**src/rtl/tick_arbiter.sv**
```systemverilog
// Round-robin tick arbiter: latches per-requester tick events, serves one
// pending requester per cycle, and keeps a wrapping event count per requester
// with sticky overflow and lost-event flags. A free-running divider rotates
// which count is routed to a display port.
module tick_arbiter #(
  parameter int N_REQ    = 4,
  parameter int WIDTH    = 4,
  parameter int DISP_DIV = 50_000_000,
  localparam int SEL_W   = (N_REQ > 1) ? $clog2(N_REQ) : 1,
  localparam int DIV_W   = (DISP_DIV > 1) ? $clog2(DISP_DIV) : 1
) (
  input  logic                   clk,
  input  logic                   reset_n,
  input  logic [N_REQ-1:0]       tick,
  input  logic                   clear,
  output logic [N_REQ-1:0]       grant,
  output logic [SEL_W-1:0]       sel,
  output logic [N_REQ*WIDTH-1:0] count,
  output logic [N_REQ-1:0]       overflow,
  output logic [N_REQ-1:0]       lost,
  output logic [SEL_W-1:0]       disp_sel,
  output logic [WIDTH-1:0]       disp_q
);

  logic [N_REQ-1:0] pending;
  logic [SEL_W-1:0] last_granted;
  logic [N_REQ-1:0] win;
  logic [SEL_W-1:0] win_idx;
  logic             found;
  int               idx;
  logic [WIDTH-1:0] cnt [N_REQ];
  logic [DIV_W-1:0] div_cnt;

  // Pick the first pending requester after the last one served.
  always_comb begin
    win     = '0;
    win_idx = last_granted;
    found   = 1'b0;
    idx     = 0;
    for (int k = 1; k <= N_REQ; k++) begin
      idx = (int'(last_granted) + k) % N_REQ;
      if (!found && pending[SEL_W'(idx)]) begin
        found                = 1'b1;
        win[SEL_W'(idx)]     = 1'b1;
        win_idx              = SEL_W'(idx);
      end
    end
  end

  // Pending events and lost flags; a tick arriving as its requester is served
  // counts as a fresh event rather than a lost one.
  always_ff @(posedge clk or negedge reset_n) begin
    if (!reset_n) begin
      pending <= '0;
      lost    <= '0;
    end else if (clear) begin
      pending <= '0;
      lost    <= '0;
    end else begin
      for (int i = 0; i < N_REQ; i++) begin
        if (tick[i]) begin
          pending[i] <= 1'b1;
          if (pending[i] && !win[i]) lost[i] <= 1'b1;
        end else if (win[i]) begin
          pending[i] <= 1'b0;
        end
      end
    end
  end

  // Registered grant strobe, selected index and round-robin pointer.
  always_ff @(posedge clk or negedge reset_n) begin
    if (!reset_n) begin
      grant        <= '0;
      sel          <= '0;
      last_granted <= SEL_W'(N_REQ - 1);
    end else if (clear) begin
      grant        <= '0;
      last_granted <= SEL_W'(N_REQ - 1);
    end else begin
      grant <= win;
      if (found) begin
        sel          <= win_idx;
        last_granted <= win_idx;
      end
    end
  end

  // Service the granted requester one cycle after its grant.
  always_ff @(posedge clk or negedge reset_n) begin
    if (!reset_n) begin
      for (int i = 0; i < N_REQ; i++) cnt[i] <= '0;
      overflow <= '0;
    end else if (clear) begin
      for (int i = 0; i < N_REQ; i++) cnt[i] <= '0;
      overflow <= '0;
    end else begin
      for (int i = 0; i < N_REQ; i++) begin
        if (grant[i]) begin
          cnt[i] <= cnt[i] + WIDTH'(1);
          if (&cnt[i]) overflow[i] <= 1'b1;
        end
      end
    end
  end

  // Display rotation runs independently of clear.
  always_ff @(posedge clk or negedge reset_n) begin
    if (!reset_n) begin
      div_cnt  <= '0;
      disp_sel <= '0;
    end else if (div_cnt == DIV_W'(DISP_DIV - 1)) begin
      div_cnt  <= '0;
      disp_sel <= (disp_sel == SEL_W'(N_REQ - 1)) ? '0 : disp_sel + SEL_W'(1);
    end else begin
      div_cnt <= div_cnt + DIV_W'(1);
    end
  end

  // Flatten the count array and route the displayed count.
  always_comb begin
    count = '0;
    for (int i = 0; i < N_REQ; i++) count[i*WIDTH +: WIDTH] = cnt[i];
    disp_q = cnt[disp_sel];
  end

endmodule

```
**config.mk**
```make
export PLATFORM = ihp-sg13g2
export DESIGN_NAME = tick_arbiter
export DESIGN_NICKNAME = d
export VERILOG_FILES = /design/src/rtl/tick_arbiter.sv
export SDC_FILE = /design/constraint.sdc
export NUM_CORES = 1
export LEC_CHECK = 0
export BUFFER_PORTS_ARGS = -buffer_cell sg13g2_buf_2
export CORE_MARGIN = 22
export CORE_UTILIZATION = 45
export CTS_CLUSTER_SIZE = 6
export DETAILED_ROUTE_END_ITERATION = 10
export HOLD_SLACK_MARGIN = 0.08
export PLACE_DENSITY = 0.67
export SYNTH_ARGS = -nofsm -noshare
export SYNTH_HDL_FRONTEND = slang
export SYNTH_SLANG_ARGS = --single-unit
```
**constraint.sdc**
```tcl
create_clock -name clk -period 1.93 [get_ports clk]
set_clock_uncertainty 0.05 [all_clocks]
set_input_delay 0.4825 -clock clk [delete_from_list [all_inputs] [get_ports clk]]
set_output_delay 0.4825 -clock clk [all_outputs]
set_load 0.02 [all_outputs]
```
* After elaboration in Yosys (flattened, before gate mapping)
Cells that the tools add are included.
Widths: inputs -> output; s select.
** Storage, ports and cells
- ROM bits :: 0
- Logic and storage cells :: 171
- Flip-flop bits (word level) :: 64
- Output and inout port bits :: 36
- Latch bits :: 0
- Input port bits :: 7
- Memories :: 0
- Memory bits (writable) :: 0
** Cells by class
- Add/subtract/negate cells :: 10
- Multiply operators :: 0
- Divide/modulo/power cells :: 0
- Reductions and logical operators :: 52
- Shift operators :: 0
- Muxes and demuxes :: 72
- Bitwise logic cells :: 5
- Eq/ne operators :: 2
- Order comparisons :: 9
** Operator list (count)
- $mux 4 :: 14
- $mux 1 :: 40
- $reduce_bool 2->1 :: 17
- $add 26x1->26 const B :: 1
- $eq 26x26->1 const B :: 1
- $mux 26 :: 1
- $reduce_and 2->1 :: 9
- $add 4x1->4 const B :: 4
- $lt 2x4->1 const B :: 4
- $mux 16 :: 1
- $reduce_and 4->1 :: 4
- $mux 2 :: 7
- $or 4x4->4 :: 3
- $reduce_bool 3->1 :: 4
- $logic_and 1x1->1 :: 11
- $bmux 1 s2 :: 4
- $bmux 4 s2 :: 1
- $demux 1 s2 :: 4
- $ge 2x1->1 const B :: 4
- $logic_not 1->1 :: 7
- $add 2x1->2 const B :: 3
- $add 2x2->2 const B :: 2
- $ge 3x3->1 const B :: 1
- $not 2->3 :: 1
- other kinds (2) :: 2

* Logic depth before layout (Yosys ltp)
Gate-level depths: netlist of run 1.
- Depth in word-level cells :: 19
- Depth in mapped cells :: 6
- Gate-level depth less buffers :: 5

* Worst setup path before layout of run 1
Ideal clock, no wire load.
- Path type :: reg-to-output
- Start point :: reg disp_sel[0]
- End point :: out disp_q[0]
- Required time :: 1.397 ns
- Stages on the path, launching flop included :: 3
- Slack :: 0.652 ns
- Data arrival time :: 0.745 ns
- Path buffers :: 1
- Cell sequence :: dfrbpq_1 > buf_1 > mux4_1
** On the way
- Cells in the longest elaborated chain, start to end :: 4
** RTL lines
- start: declaration :: line 21 : output logic [SEL_W-1:0] disp_sel,
- start signal: assignment :: line 114 : disp_sel <= (disp_sel == SEL_W'(N_REQ - 1)) ? '0 : disp_sel + SEL_W'(1);
- $not 2->3 (not written as such) :: line 124 : disp_q = cnt[disp_sel];
- $bmux 4 s2 :: line 124
- $mux 4 (not written as such) (2 in series) :: line 124
- end: declaration :: line 22 : output logic [WIDTH-1:0] disp_q
No other way between the ends. The select of a mux whose other input is x is not followed.

* Worst setup path in the final report of run 1
- Start point :: reg disp_sel[0]
- End point :: out disp_q[1]
Same word-level chain as after synthesis.

==> metrics.log, run 1 <==
[metrics] status: complete, but fails checks
[metrics] violated checks: max-fanout violations
[metrics] Max-Cap Viols: 0
[metrics] Filler Cells Inserted: ~630
[metrics] fraction of layout cells with a size suffix above 1: ~18%
[metrics] area of the mapped netlist: approximately 0.0053 sq mm
[metrics] GR Overflow Total: 0
[metrics] number of clock buffers inserted by TritonCTS: 17
[metrics] initial antenna violation count: 0
[metrics] number of well-tap cells placed: 0
[metrics] width of the die: roughly 150 um
[metrics] total routed wire length on the Metal2 layer: between 4000 and 5000 um
[metrics] Pre-antenna DRT Iters: 4
[metrics] cells along the critical path: mux4_1 > buf_2
[metrics] transition time at the pin with the least slew margin: roughly 0.35 ns
[metrics] Slowest cell on crit path: sg13g2_dfrbpq_1
[metrics] fraction of the cycle the final worst path needs: 81.6%
[metrics] endpoint of the worst register-to-register path: div_cnt[22]
[metrics] total routing usage reported by global routing: about 5.3%
[metrics] Vias per Instance: around 6
[metrics] Hold Fails Final Rpt: 0
[metrics] highest clock rate: 635 MHz
[metrics] setup repair after global routing missed its margin: no
[metrics] critical path type: reg -> out
[metrics] Pleak: 0.368 uW
[metrics] fin util: between 50% and 60%
[metrics] core area: about 0.011 sq mm
[metrics] starting DRC count in detailed routing: 169
[metrics] FF+latch count, synth: slightly above 60
[metrics] post-detailed-route count of antenna-violating nets: 0
[metrics] total negative setup slack: 0 ns
[metrics] crit-path max cell delay: approximately 0.33 ns
[metrics] post-layout instance count excluding filler cells: 354
[metrics] input/output buffers: 40
[metrics] source-to-sink clock delay at the later pin of the worst-skew pair: around 0.33 ns
[metrics] layout net count: around 360
[metrics] die footprint: around 0.023 sq mm
[metrics] vias in the first global route: approximately 2,200
[metrics] buffer and inverter count on the worst path: 1
[metrics] dpl hpwl: ~6500 um
[metrics] max-fanout violation count: 1
[metrics] total number of H-tree levels: 4
[metrics] routed wl Metal3: roughly 3600 um
[metrics] Worst Setup Slack post-DPL: between 0.5 and 0.6 ns
[metrics] maximum number of pins on one net before global-route repair: 17
[metrics] dpl cells: about 340
[metrics] critical path launch point type: flop
[metrics] Layout area overhead: 15.6%
[metrics] Antenna diodes: 0
[metrics] register-to-register setup slack: around 0.5 ns
[metrics] largest fanout of any net on the critical path: 7
[metrics] hold buffers post-CTS: 0
[metrics] reg-to-reg startpoint: div_cnt[0]
[metrics] endpoint class of the critical path: primary output
[metrics] number of instances in the synthesized netlist: about 290
[metrics] Longest Clk Path Bufs: 2
[metrics] Clock Sink Count: slightly above 60
[metrics] sequential fraction of the synthesis area: between 50% and 60%
[metrics] Metal4 wire length: 64 um
[metrics] standard-cell rows: 28
[metrics] average routed wire per standard cell: 24.2 um
[metrics] IO Pins: 43
[metrics] clock tree from TritonCTS: done
[metrics] count of warnings emitted by yosys: 1
[metrics] DRC viols: 0
[metrics] Root Driver: sg13g2_buf_4
[metrics] WP data required: about 1.4 ns
[metrics] WL final: between 8000 and 9000 um
[metrics] total number of vias: between 2,000 and 2,500
[metrics] reg2reg path depth: 5
[metrics] slack of the critical path: ~0.36 ns
[metrics] data arrival time of the worst path: ~1.0 ns
[metrics] Final Max Tran Viols: 0
[metrics] mean post-synth cell area: 18.6 sq um
[metrics] Initial Utilization: around 46%
[metrics] first-pass GRT wire length: about 14,000 um
[metrics] Pwr per Cell Area: around 470 mW/mm^2
[metrics] Hold Path Depth: 1
[metrics] die span in y: between 150 and 200 um
[metrics] unique cell type count in the Yosys netlist: 32
[metrics] gpl congestion: approximately 0.52
[metrics] family with the most delay on the worst path: flip-flops
[metrics] Resized cells post-CTS: 0
[metrics] destination of the worst hold path: overflow[2]
[metrics] worst min-delay path category: reg -> reg
[metrics] startpoint of the lowest-slack hold path: overflow[2]
[metrics] shortest period the worst path allows: about 1.6 ns
[metrics] worst-case headroom to the max-slew limit: between 80 and 90%
[metrics] clock slew seen by the registers of the worst setup and hold paths: about 0.030 ns
[metrics] IR Drop Worst-Case VDD: about 3300 uV
[metrics] Setup Viol. Count Final: 0
[metrics] Setup Buffers After CTS: 0
## worst max path at each step
| stage | depth (start not counted) | to | from |
|---|---|---|---|
| floorplan | 2 | disp_q[0] | disp_sel[0] |
| detailed placement | 5 | div_cnt[22] | div_cnt[0] |
| global route | 2 | disp_q[1] | disp_sel[0] |
| finish | 2 | disp_q[1] | disp_sel[0] |
| CTS | 2 | disp_q[1] | disp_sel[0] |
| global placement | 5 | div_cnt[22] | div_cnt[0] |
## state kept, by name (all words and copies together), names as in the netlist
| signal | cells |
|---|---|
| grant | 2 |
| sel | 2 |
| disp_sel | 2 |
| last_granted | 2 |
| count | 16 |
| div_cnt | 26 |
| lost | 4 |
| overflow | 4 |
| pending | 4 |
## final cells by class
cell class | instances | area [sq um] | share of cell area, %
inverters | 18 | 98.0 | 1.60
clock buffers | 17 | 392 | 6.38
tie cells | 2 | 14.5 | 0.236
clock inverters | 2 | 10.9 | 0.177
repair buffers | 61 | 519 | 8.45
flip-flops and latches | 62 | 3040 | 49.5
multi-input cells | 192 | 2070 | 33.7
## layer usage
layer / global-route usage, % / vias up / part of all wire (%)
Metal1: - / 1167 / -
Metal2: 14.1 / 945 / 57
Metal5: 0 / - / 0
Metal3: 7.83 / 14 / 42
Metal4: 0 / 0 / 0.75
## through the flow
| stage | area, sq um | hold slack (ns) | total power (uW) |
|---|---|---|---|
| after CTS | 6140 | 0.229 | 2920 |
| after global routing | 6140 | 0.239 | 2980 |
| after global placement | 5740 | 0.215 | 1940 |
| final | 6140 | 0.226 | 2890 |
| after detailed placement | 5740 | 0.219 | 1940 |
| after floorplan | 5320 | 0.218 | 1880 |
## logic make-up (layout without fill, tap and decap cells)
kind of cell	Yosys count	in the layout	share of synthesized area, %
AOI/OAI and AO/OA	25	25	4.64
xor gates and xnor gates	26	26	7.10
buffers and inverters	31	98	3.76
DFF	62	62	57.2
muxes	8	8	4.24
other	1	2	0.137
and+or+nand+nor	133	133	23.0
## cells in the final DEF, fill, tap and decap left out, types with 4 or more instances in the layout
cell type	n
sg13g2_nand2_1	15
sg13g2_nor2_1	36
sg13g2_xnor2_1	17
sg13g2_nand4_1	10
sg13g2_nand2b_1	7
sg13g2_nor3_1	5
sg13g2_xor2_1	9
sg13g2_dfrbpq_1	62
sg13g2_nand3b_1	4
sg13g2_buf_2	42
sg13g2_and2_1	4
sg13g2_a21oi_1	12
sg13g2_o21ai_1	7
sg13g2_buf_1	19
sg13g2_nor4_1	5
sg13g2_nor2b_1	14
sg13g2_inv_1	20
sg13g2_nand3_1	18
sg13g2_buf_8	16
sg13g2_mux2_1	4
sg13g2_mux4_1	4
## Yosys cell counts
cell | number | area (sq um)
sg13g2_dfrbpq_1 | 62 | 3040
sg13g2_xnor2_1 | 17 | 247
sg13g2_tielo | 1 | 7.26
sg13g2_and2_2 | 1 | 10.9
sg13g2_mux2_1 | 4 | 72.6
sg13g2_and2_1 | 4 | 36.3
sg13g2_a21o_1 | 1 | 12.7
sg13g2_a21oi_1 | 12 | 109
sg13g2_nor4_1 | 5 | 54.4
sg13g2_xor2_1 | 9 | 131
sg13g2_or2_1 | 3 | 27.2
sg13g2_or4_1 | 3 | 43.5
sg13g2_inv_1 | 18 | 98.0
sg13g2_and3_1 | 2 | 25.4
sg13g2_nor3_1 | 5 | 45.4
sg13g2_o21ai_1 | 7 | 63.5
sg13g2_a221oi_1 | 2 | 29.0
sg13g2_nand2_1 | 15 | 109
sg13g2_nor2b_1 | 14 | 127
sg13g2_nand3_1 | 18 | 163
sg13g2_or3_1 | 2 | 25.4
sg13g2_nand3b_1 | 4 | 50.8
sg13g2_nor3_2 | 1 | 16.3
sg13g2_mux4_1 | 4 | 152
sg13g2_nand2b_1 | 7 | 63.5
sg13g2_buf_4 | 1 | 14.5
sg13g2_nor2_1 | 36 | 261
sg13g2_nor4_2 | 1 | 21.8
sg13g2_buf_1 | 12 | 87.1
sg13g2_a22oi_1 | 3 | 32.5
sg13g2_nand4_1 | 10 | 109
sg13g2_and4_1 | 2 | 29.0
## worst reg2reg max path: stages (launching register included)
cell             delay [ns]
sg13g2_dfrbpq_1        0.24
sg13g2_nand4_1         0.30
sg13g2_nor3_2          0.29
sg13g2_and2_2          0.19
sg13g2_nand3_1         0.10
sg13g2_mux2_1          0.15
## where the power goes
part	switching [uW]	internal, uW
clock	343	626
sequential	17.9	1770
combinational	80.4	53.3
total	441	2450
No activity file was read; power rests on OpenSTA's default activity.
==> inputs of run 2 (changes only) <==
Settings changed: PLACE_DENSITY 0.67 to 0.69.
Clock period 1.93 ns to 1.4 ns, I/O delays scaled along.
==> run 2 against run 1 <==
  * Critical path depth did not move
  * First-iteration DRC count shrank 38%
  * Sequential power is 38% higher
  * The flow still finishes with violations (max-fanout violations)
  * Worst setup slack lost 0.31 ns
  * Combinational power up 40%
  * Power up 38%
  * Global-route usage is 0.085 points higher
  * Final cell count rose by 4.8%
  * Clock power is 38% higher
  * Hold slack worse by 0.084 ns
  * Via count increased by 2.4%
==> metrics.log, run 2 (synthesis gave the netlist of run 1 again) <==
[metrics] routed wl Metal3: ~3800 um
[metrics] final cell area excluding filler cells: ~0.0063 sq mm
[metrics] violated checks: max-fanout violations
[metrics] maximum number of pins on one net before global-route repair: 17
[metrics] slack of the critical path: about 0.048 ns
[metrics] first-pass GRT wire length: about 14,000 um
[metrics] fin util: between 50% and 60%
[metrics] dpl hpwl: between 6000 and 7000 um
[metrics] clock slew seen by the registers of the worst setup and hold paths: approximately 0.03 ns
[metrics] shortest period the worst path allows: about 1.4 ns
[metrics] total number of vias: approximately 2,200
[metrics] fraction of the cycle the final worst path needs: slightly below 100%
[metrics] starting DRC count in detailed routing: around 110
[metrics] Worst Setup Slack post-DPL: about 0.075 ns
[metrics] DRC viols: 0
[metrics] Pwr per Cell Area: between 600 and 700 mW/mm^2
[metrics] fraction of layout cells with a size suffix above 1: between 10% and 20%
[metrics] source-to-sink clock delay at the later pin of the worst-skew pair: approximately 0.33 ns
[metrics] standard-cell rows: 28
[metrics] Longest Clk Path Bufs: 2
[metrics] Setup Viol. Count Final: 0
[metrics] Clock Sink Count: 62
[metrics] data arrival time of the worst path: between 0.9 and 1 ns
[metrics] initial antenna violation count: 0
[metrics] most used cells in the layout excluding fill and tap cells: sg13g2_dfrbpq_1 (60), sg13g2_buf_2 (42), sg13g2_nor2_1 (36)
[metrics] hold buffers post-CTS: 0
[metrics] most common cell after layout, fill and taps aside: sg13g2_dfrbpq_1
[metrics] WL final: roughly 8800 um
[metrics] total routing usage reported by global routing: under 10%
[metrics] number of clock buffers inserted by TritonCTS: 17
[metrics] clock tree from TritonCTS: done
[metrics] total number of H-tree levels: 4
[metrics] status: complete, but fails checks
[metrics] Most flops, register: div_cnt
[metrics] Vias per Instance: between 5 and 6
[metrics] Pleak: between 0.3 and 0.4 uW
[metrics] input/output buffers: 40
[metrics] vias in the first global route: between 2,000 and 2,500
[metrics] post-detailed-route count of antenna-violating nets: 0
[metrics] Layout area overhead: 19.0%
[metrics] highest clock rate: between 700 and 800 MHz
[metrics] setup repair after global routing missed its margin: yes
[metrics] Max-Cap Viols: 0
[metrics] number of flip-flops in the largest register: 26
[metrics] critical path launch point type: flop
[metrics] WP data required: 1.00 ns
[metrics] number of well-tap cells placed: 0
[metrics] Antenna diodes: 0
[metrics] Pre-antenna DRT Iters: 4
[metrics] Root Driver: sg13g2_buf_4
[metrics] Initial Utilization: 46.3%
[metrics] Metal4 wire length: ~55 um
[metrics] worst min-delay path category: in -> reg
[metrics] DP Area: about 0.0058 sq mm
[metrics] critical path type: reg -> out
[metrics] gpl congestion: between 0.5 and 0.6
[metrics] Hold Fails Final Rpt: 0
[metrics] die span in y: between 150 and 200 um
[metrics] core area: 0.0115 sq mm
[metrics] width of the die: between 150 and 200 um
[metrics] largest fanout of any net on the critical path: 7
[metrics] GR Overflow Total: 0
[metrics] worst-case headroom to the max-slew limit: 89.1%
[metrics] total routed wire length on the Metal2 layer: roughly 5000 um
[metrics] transition time at the pin with the least slew margin: roughly 0.27 ns
[metrics] max-fanout violation count: 1
[metrics] IO Pins: 43
[metrics] top layer used by detailed routing: Metal4
[metrics] average routed wire per standard cell: roughly 24 um
[metrics] endpoint class of the critical path: primary output
[metrics] IR Drop Worst-Case VDD: ~5900 uV
[metrics] die footprint: 0.0233 sq mm
[metrics] Final Max Tran Viols: 0
[metrics] layout net count: between 300 and 400
run 2: cell type report:
type,instances,area (sq um)
clock inverter,2,10.9
tie,2,14.5
clock buffer,17,392
timing repair buffer,78,697
multi-input combinational,192,2070
fill,635,5160
inverter,18,98.0
sequential,62,3040
run 2: metrics by stage:
stage	setup TNS (ns)	hold slack, ns	power [uW]	instances
4_1_cts	0	0.131	4040	363
5_1_grt	-0.0169	0.136	4120	371
6_report	0	0.142	4000	371
2_1_floorplan	0	0.218	2590	287
3_3_place_gp	0	0.218	2670	344
3_5_place_dp	0	0.221	2680	344
run 2: worst max-delay path: stages (launching register included):
cell and delay, ns:
sg13g2_dfrbpq_2 0.26, sg13g2_mux4_1 0.27, sg13g2_buf_8 0.09
run 2: path summary, 6_finish.rpt:
kind / from / to / slack, ns / depth (start not counted)
max in group asynchronous: reset_n / overflow[2] / 0.76 / 3
min in group asynchronous: reset_n / lost[1] / 0.22 / 1
min reg2reg: overflow[2] / overflow[2] / 0.23 / 1
max reg2reg: div_cnt[8] / disp_sel[1] / 0.09 / 5
min: clear / grant[0] / 0.14 / 2
max: disp_sel[0] / disp_q[2] / 0.05 / 2
run 2: per-layer routing:
| metal | vias up | GRT usage, % |
|---|---|---|
| Metal5 | - | 0 |
| Metal4 | 0 | 0 |
| Metal3 | 17 | 8.13 |
| Metal2 | 962 | 14.1 |
| Metal1 | 1198 | - |
run 2: what timing repair did:
| item | in CTS | in global routing |
|---|---|---|
| endpoints found under the setup margin | 4 | 10 |
| pin swaps | 0 | 4 |
| setup buffers | 0 | 8 |
| gates resized for setup | 2 | 1 |
| endpoints found under the hold margin | 0 | 0 |
| gates cloned | 0 | 0 |
run 2: power by group:
group / switching (uW) / internal [uW] / total (uW)
registers: 24.0 / 2440 / 2470
logic: 111 / 76.3 / 188
clock network: 481 / 863 / 1340
==> inputs of run 3 (changes only) <==
Settings changed: RECOVER_POWER from default to 25.
==> run 3 against run 2 <==
  * The flow still finishes with violations (max-fanout violations)
  * First-iteration DRC count stayed put
  * Sequential share of layout area rose by 0.19 points
  * Register-to-register slack hardly changed
  * Die area is the same
  * Fmax barely moved
  * Critical path depth did not move
  * Power shrank 0.12%
  * Flip-flop and latch count unchanged
  * Global-route usage is the same
  * Combinational power down 3%
  * Hold slack improved by 0.00054 ns
  * Utilization is 0.22 points lower
==> metrics.log, run 3 (synthesis gave the netlist of run 1 again) <==
[metrics] status: complete, but fails checks
[metrics] violated checks: max-fanout violations
[metrics] setup repair after global routing missed its margin: yes
[metrics] post-layout instance count excluding filler cells: between 300 and 400
[metrics] Root Driver: sg13g2_buf_4
[metrics] Layout area overhead: 18.5%
[metrics] buffer and inverter count on the worst path: 1
[metrics] Metal2 Usage GRT: roughly 14%
[metrics] cells along the critical path: mux4_1 > buf_8
[metrics] WP data required: 1.00 ns
[metrics] dpl hpwl: between 6000 and 7000 um
[metrics] number of clock buffers inserted by TritonCTS: 17
[metrics] endpoint class of the critical path: primary output
[metrics] number of flip-flops in the largest register: 26
[metrics] Longest Clk Path Bufs: 2
[metrics] die span in y: about 150 um
[metrics] IR Drop Worst-Case VDD: 5860 uV
[metrics] first-pass GRT wire length: around 14,000 um
[metrics] Hold Path Depth: 2
[metrics] startpoint of the lowest-slack hold path: clear
[metrics] total number of vias: 2,173
[metrics] Hold Fails Final Rpt: 0
[metrics] initial antenna violation count: 0
[metrics] dpl cells: between 300 and 400
[metrics] destination of the worst hold path: grant[0]
[metrics] highest clock rate: 739 MHz
[metrics] reg2reg path depth: 5
[metrics] core area: 0.0115 sq mm
[metrics] total routing usage reported by global routing: 5.37%
[metrics] Antenna diodes: 0
[metrics] Slowest cell on crit path: sg13g2_mux4_1
[metrics] Final Max Tran Viols: 0
[metrics] fraction of the cycle the final worst path needs: a little over nine tenths
[metrics] max-fanout violation count: 1
[metrics] total number of H-tree levels: 4
[metrics] Pwr per Cell Area: between 600 and 700 mW/mm^2
[metrics] width of the die: roughly 150 um
[metrics] vias in the first global route: about 2,300
[metrics] largest fanout of any net on the critical path: 7
[metrics] endpoint of the worst register-to-register path: disp_sel[1]
[metrics] standard-cell rows: 28
[metrics] Max-Cap Viols: 0
[metrics] worst min-delay path category: in -> reg
[metrics] Filler Cells Inserted: 639
[metrics] critical path type: reg -> out
[metrics] Vias per Instance: between 5 and 6
[metrics] input/output buffers: 40
[metrics] WL final: a little under 9000 um
[metrics] DRC viols: 0
[metrics] most used cells in the layout excluding fill and tap cells: sg13g2_dfrbpq_1 (60), sg13g2_buf_2 (41), sg13g2_nor2_1 (36)
[metrics] Pleak: about 0.36 uW
[metrics] fraction of layout cells with a size suffix above 1: approximately 18%
[metrics] clock slew seen by the registers of the worst setup and hold paths: 0.03 ns
[metrics] post-detailed-route count of antenna-violating nets: 0
[metrics] crit-path max cell delay: between 0.2 and 0.3 ns
[metrics] average routed wire per standard cell: between 20 and 25 um
[metrics] Initial Utilization: around 46%
[metrics] fin util: between 50% and 60%
[metrics] Pre-antenna DRT Iters: 4
[metrics] reg-to-reg startpoint: div_cnt[8]
[metrics] Setup Viol. Count Final: 0
[metrics] number of gates on the worst path with buffers counted: 2
[metrics] IO Pins: 43
[metrics] register-to-register setup slack: roughly 0.090 ns
[metrics] Metal4 track demand over resource: 0%
[metrics] gpl congestion: ~0.52
[metrics] Clock Sink Count: 62
[metrics] number of well-tap cells placed: 0
[metrics] transition time at the pin with the least slew margin: 0.274 ns
[metrics] die footprint: between 0.02 and 0.025 sq mm
[metrics] layout net count: approximately 380
[metrics] area occupied by registers: a little over 0.003 sq mm
[metrics] busiest layer in global routing: Metal2
[metrics] starting DRC count in detailed routing: 105
[metrics] data arrival time of the worst path: ~0.95 ns
[metrics] GR Overflow Total: 0
[metrics] source-to-sink clock delay at the later pin of the worst-skew pair: roughly 0.33 ns
[metrics] most common cell after layout, fill and taps aside: sg13g2_dfrbpq_1
[metrics] family with the most delay on the worst path: multiplexers
[metrics] global-route track usage on Metal3: 8.13%
[metrics] shortest period the worst path allows: 1.35 ns
[metrics] critical path launch point type: flop
[metrics] worst-case headroom to the max-slew limit: 89.1%
[metrics] maximum number of pins on one net before global-route repair: 17
[metrics] clock tree from TritonCTS: done
[metrics] Most flops, register: div_cnt
[metrics] area used by multi-input combinational logic: 0.00207 sq mm
-- run 3: cell types whose count changed in the layout (fill, tap and decap cells not counted) --
cell,change
sg13g2_buf_1,+3
sg13g2_buf_2,-1
sg13g2_buf_4,-1
sg13g2_buf_8,-1
-- run 3: worst max-delay path by stage --
stage          slack [ns]           to         from
3_5_place_dp         0.07  div_cnt[15]   div_cnt[5]
2_1_floorplan        0.13  div_cnt[22]   div_cnt[0]
5_1_grt             -0.01    disp_q[1]  disp_sel[0]
4_1_cts              0.02    disp_q[1]  disp_sel[0]
3_3_place_gp          0.1  disp_sel[1]   div_cnt[9]
6_report             0.05    disp_q[2]  disp_sel[0]
-- run 3: report_power, final --
group	internal, uW	switching [uW]
registers	2440	24.2
logic	72.7	111
clock network	863	480
total	3380	615
-- run 3: metal layers --
metal / up-vias / wire, um
Metal1: 1197 / -
Metal2: 963 / 5090
Metal3: 13 / 3750
Metal4: 0 / 46
Metal5: - / 0
-- run 3: timing repair --
action	CTS	global route
setup buffers	0	8
hold buffers	0	0
hold endpoints to repair	0	0
pin swaps	0	4
setup endpoints to repair	4	10
resized for setup	2	1
-- run 3: cell type report --
| type | count | share of cell area [%] |
|---|---|---|
| Clock buffer | 17 | 6.22 |
| Clock inverter | 2 | 0.173 |
| Inverter | 18 | 1.56 |
| Multi-Input combinational cell | 192 | 32.9 |
| Sequential cell | 62 | 48.3 |
| Tie cell | 2 | 0.231 |
| Timing Repair Buffer | 78 | 10.7 |
-- run 3: stage by stage --
step | power [uW] | TNS, ns | setup WS, ns | hold WS [ns] | cell area, sq um
floorplan | 2590 | 0 | 0.131 | 0.218 | 5320
global placement | 2670 | 0 | 0.0985 | 0.218 | 5830
detailed placement | 2680 | 0 | 0.0745 | 0.221 | 5830
CTS | 4040 | 0 | 0.0213 | 0.131 | 6230
global route | 4110 | -0.0169 | -0.00993 | 0.136 | 6300
finish | 3990 | 0 | 0.0469 | 0.142 | 6300
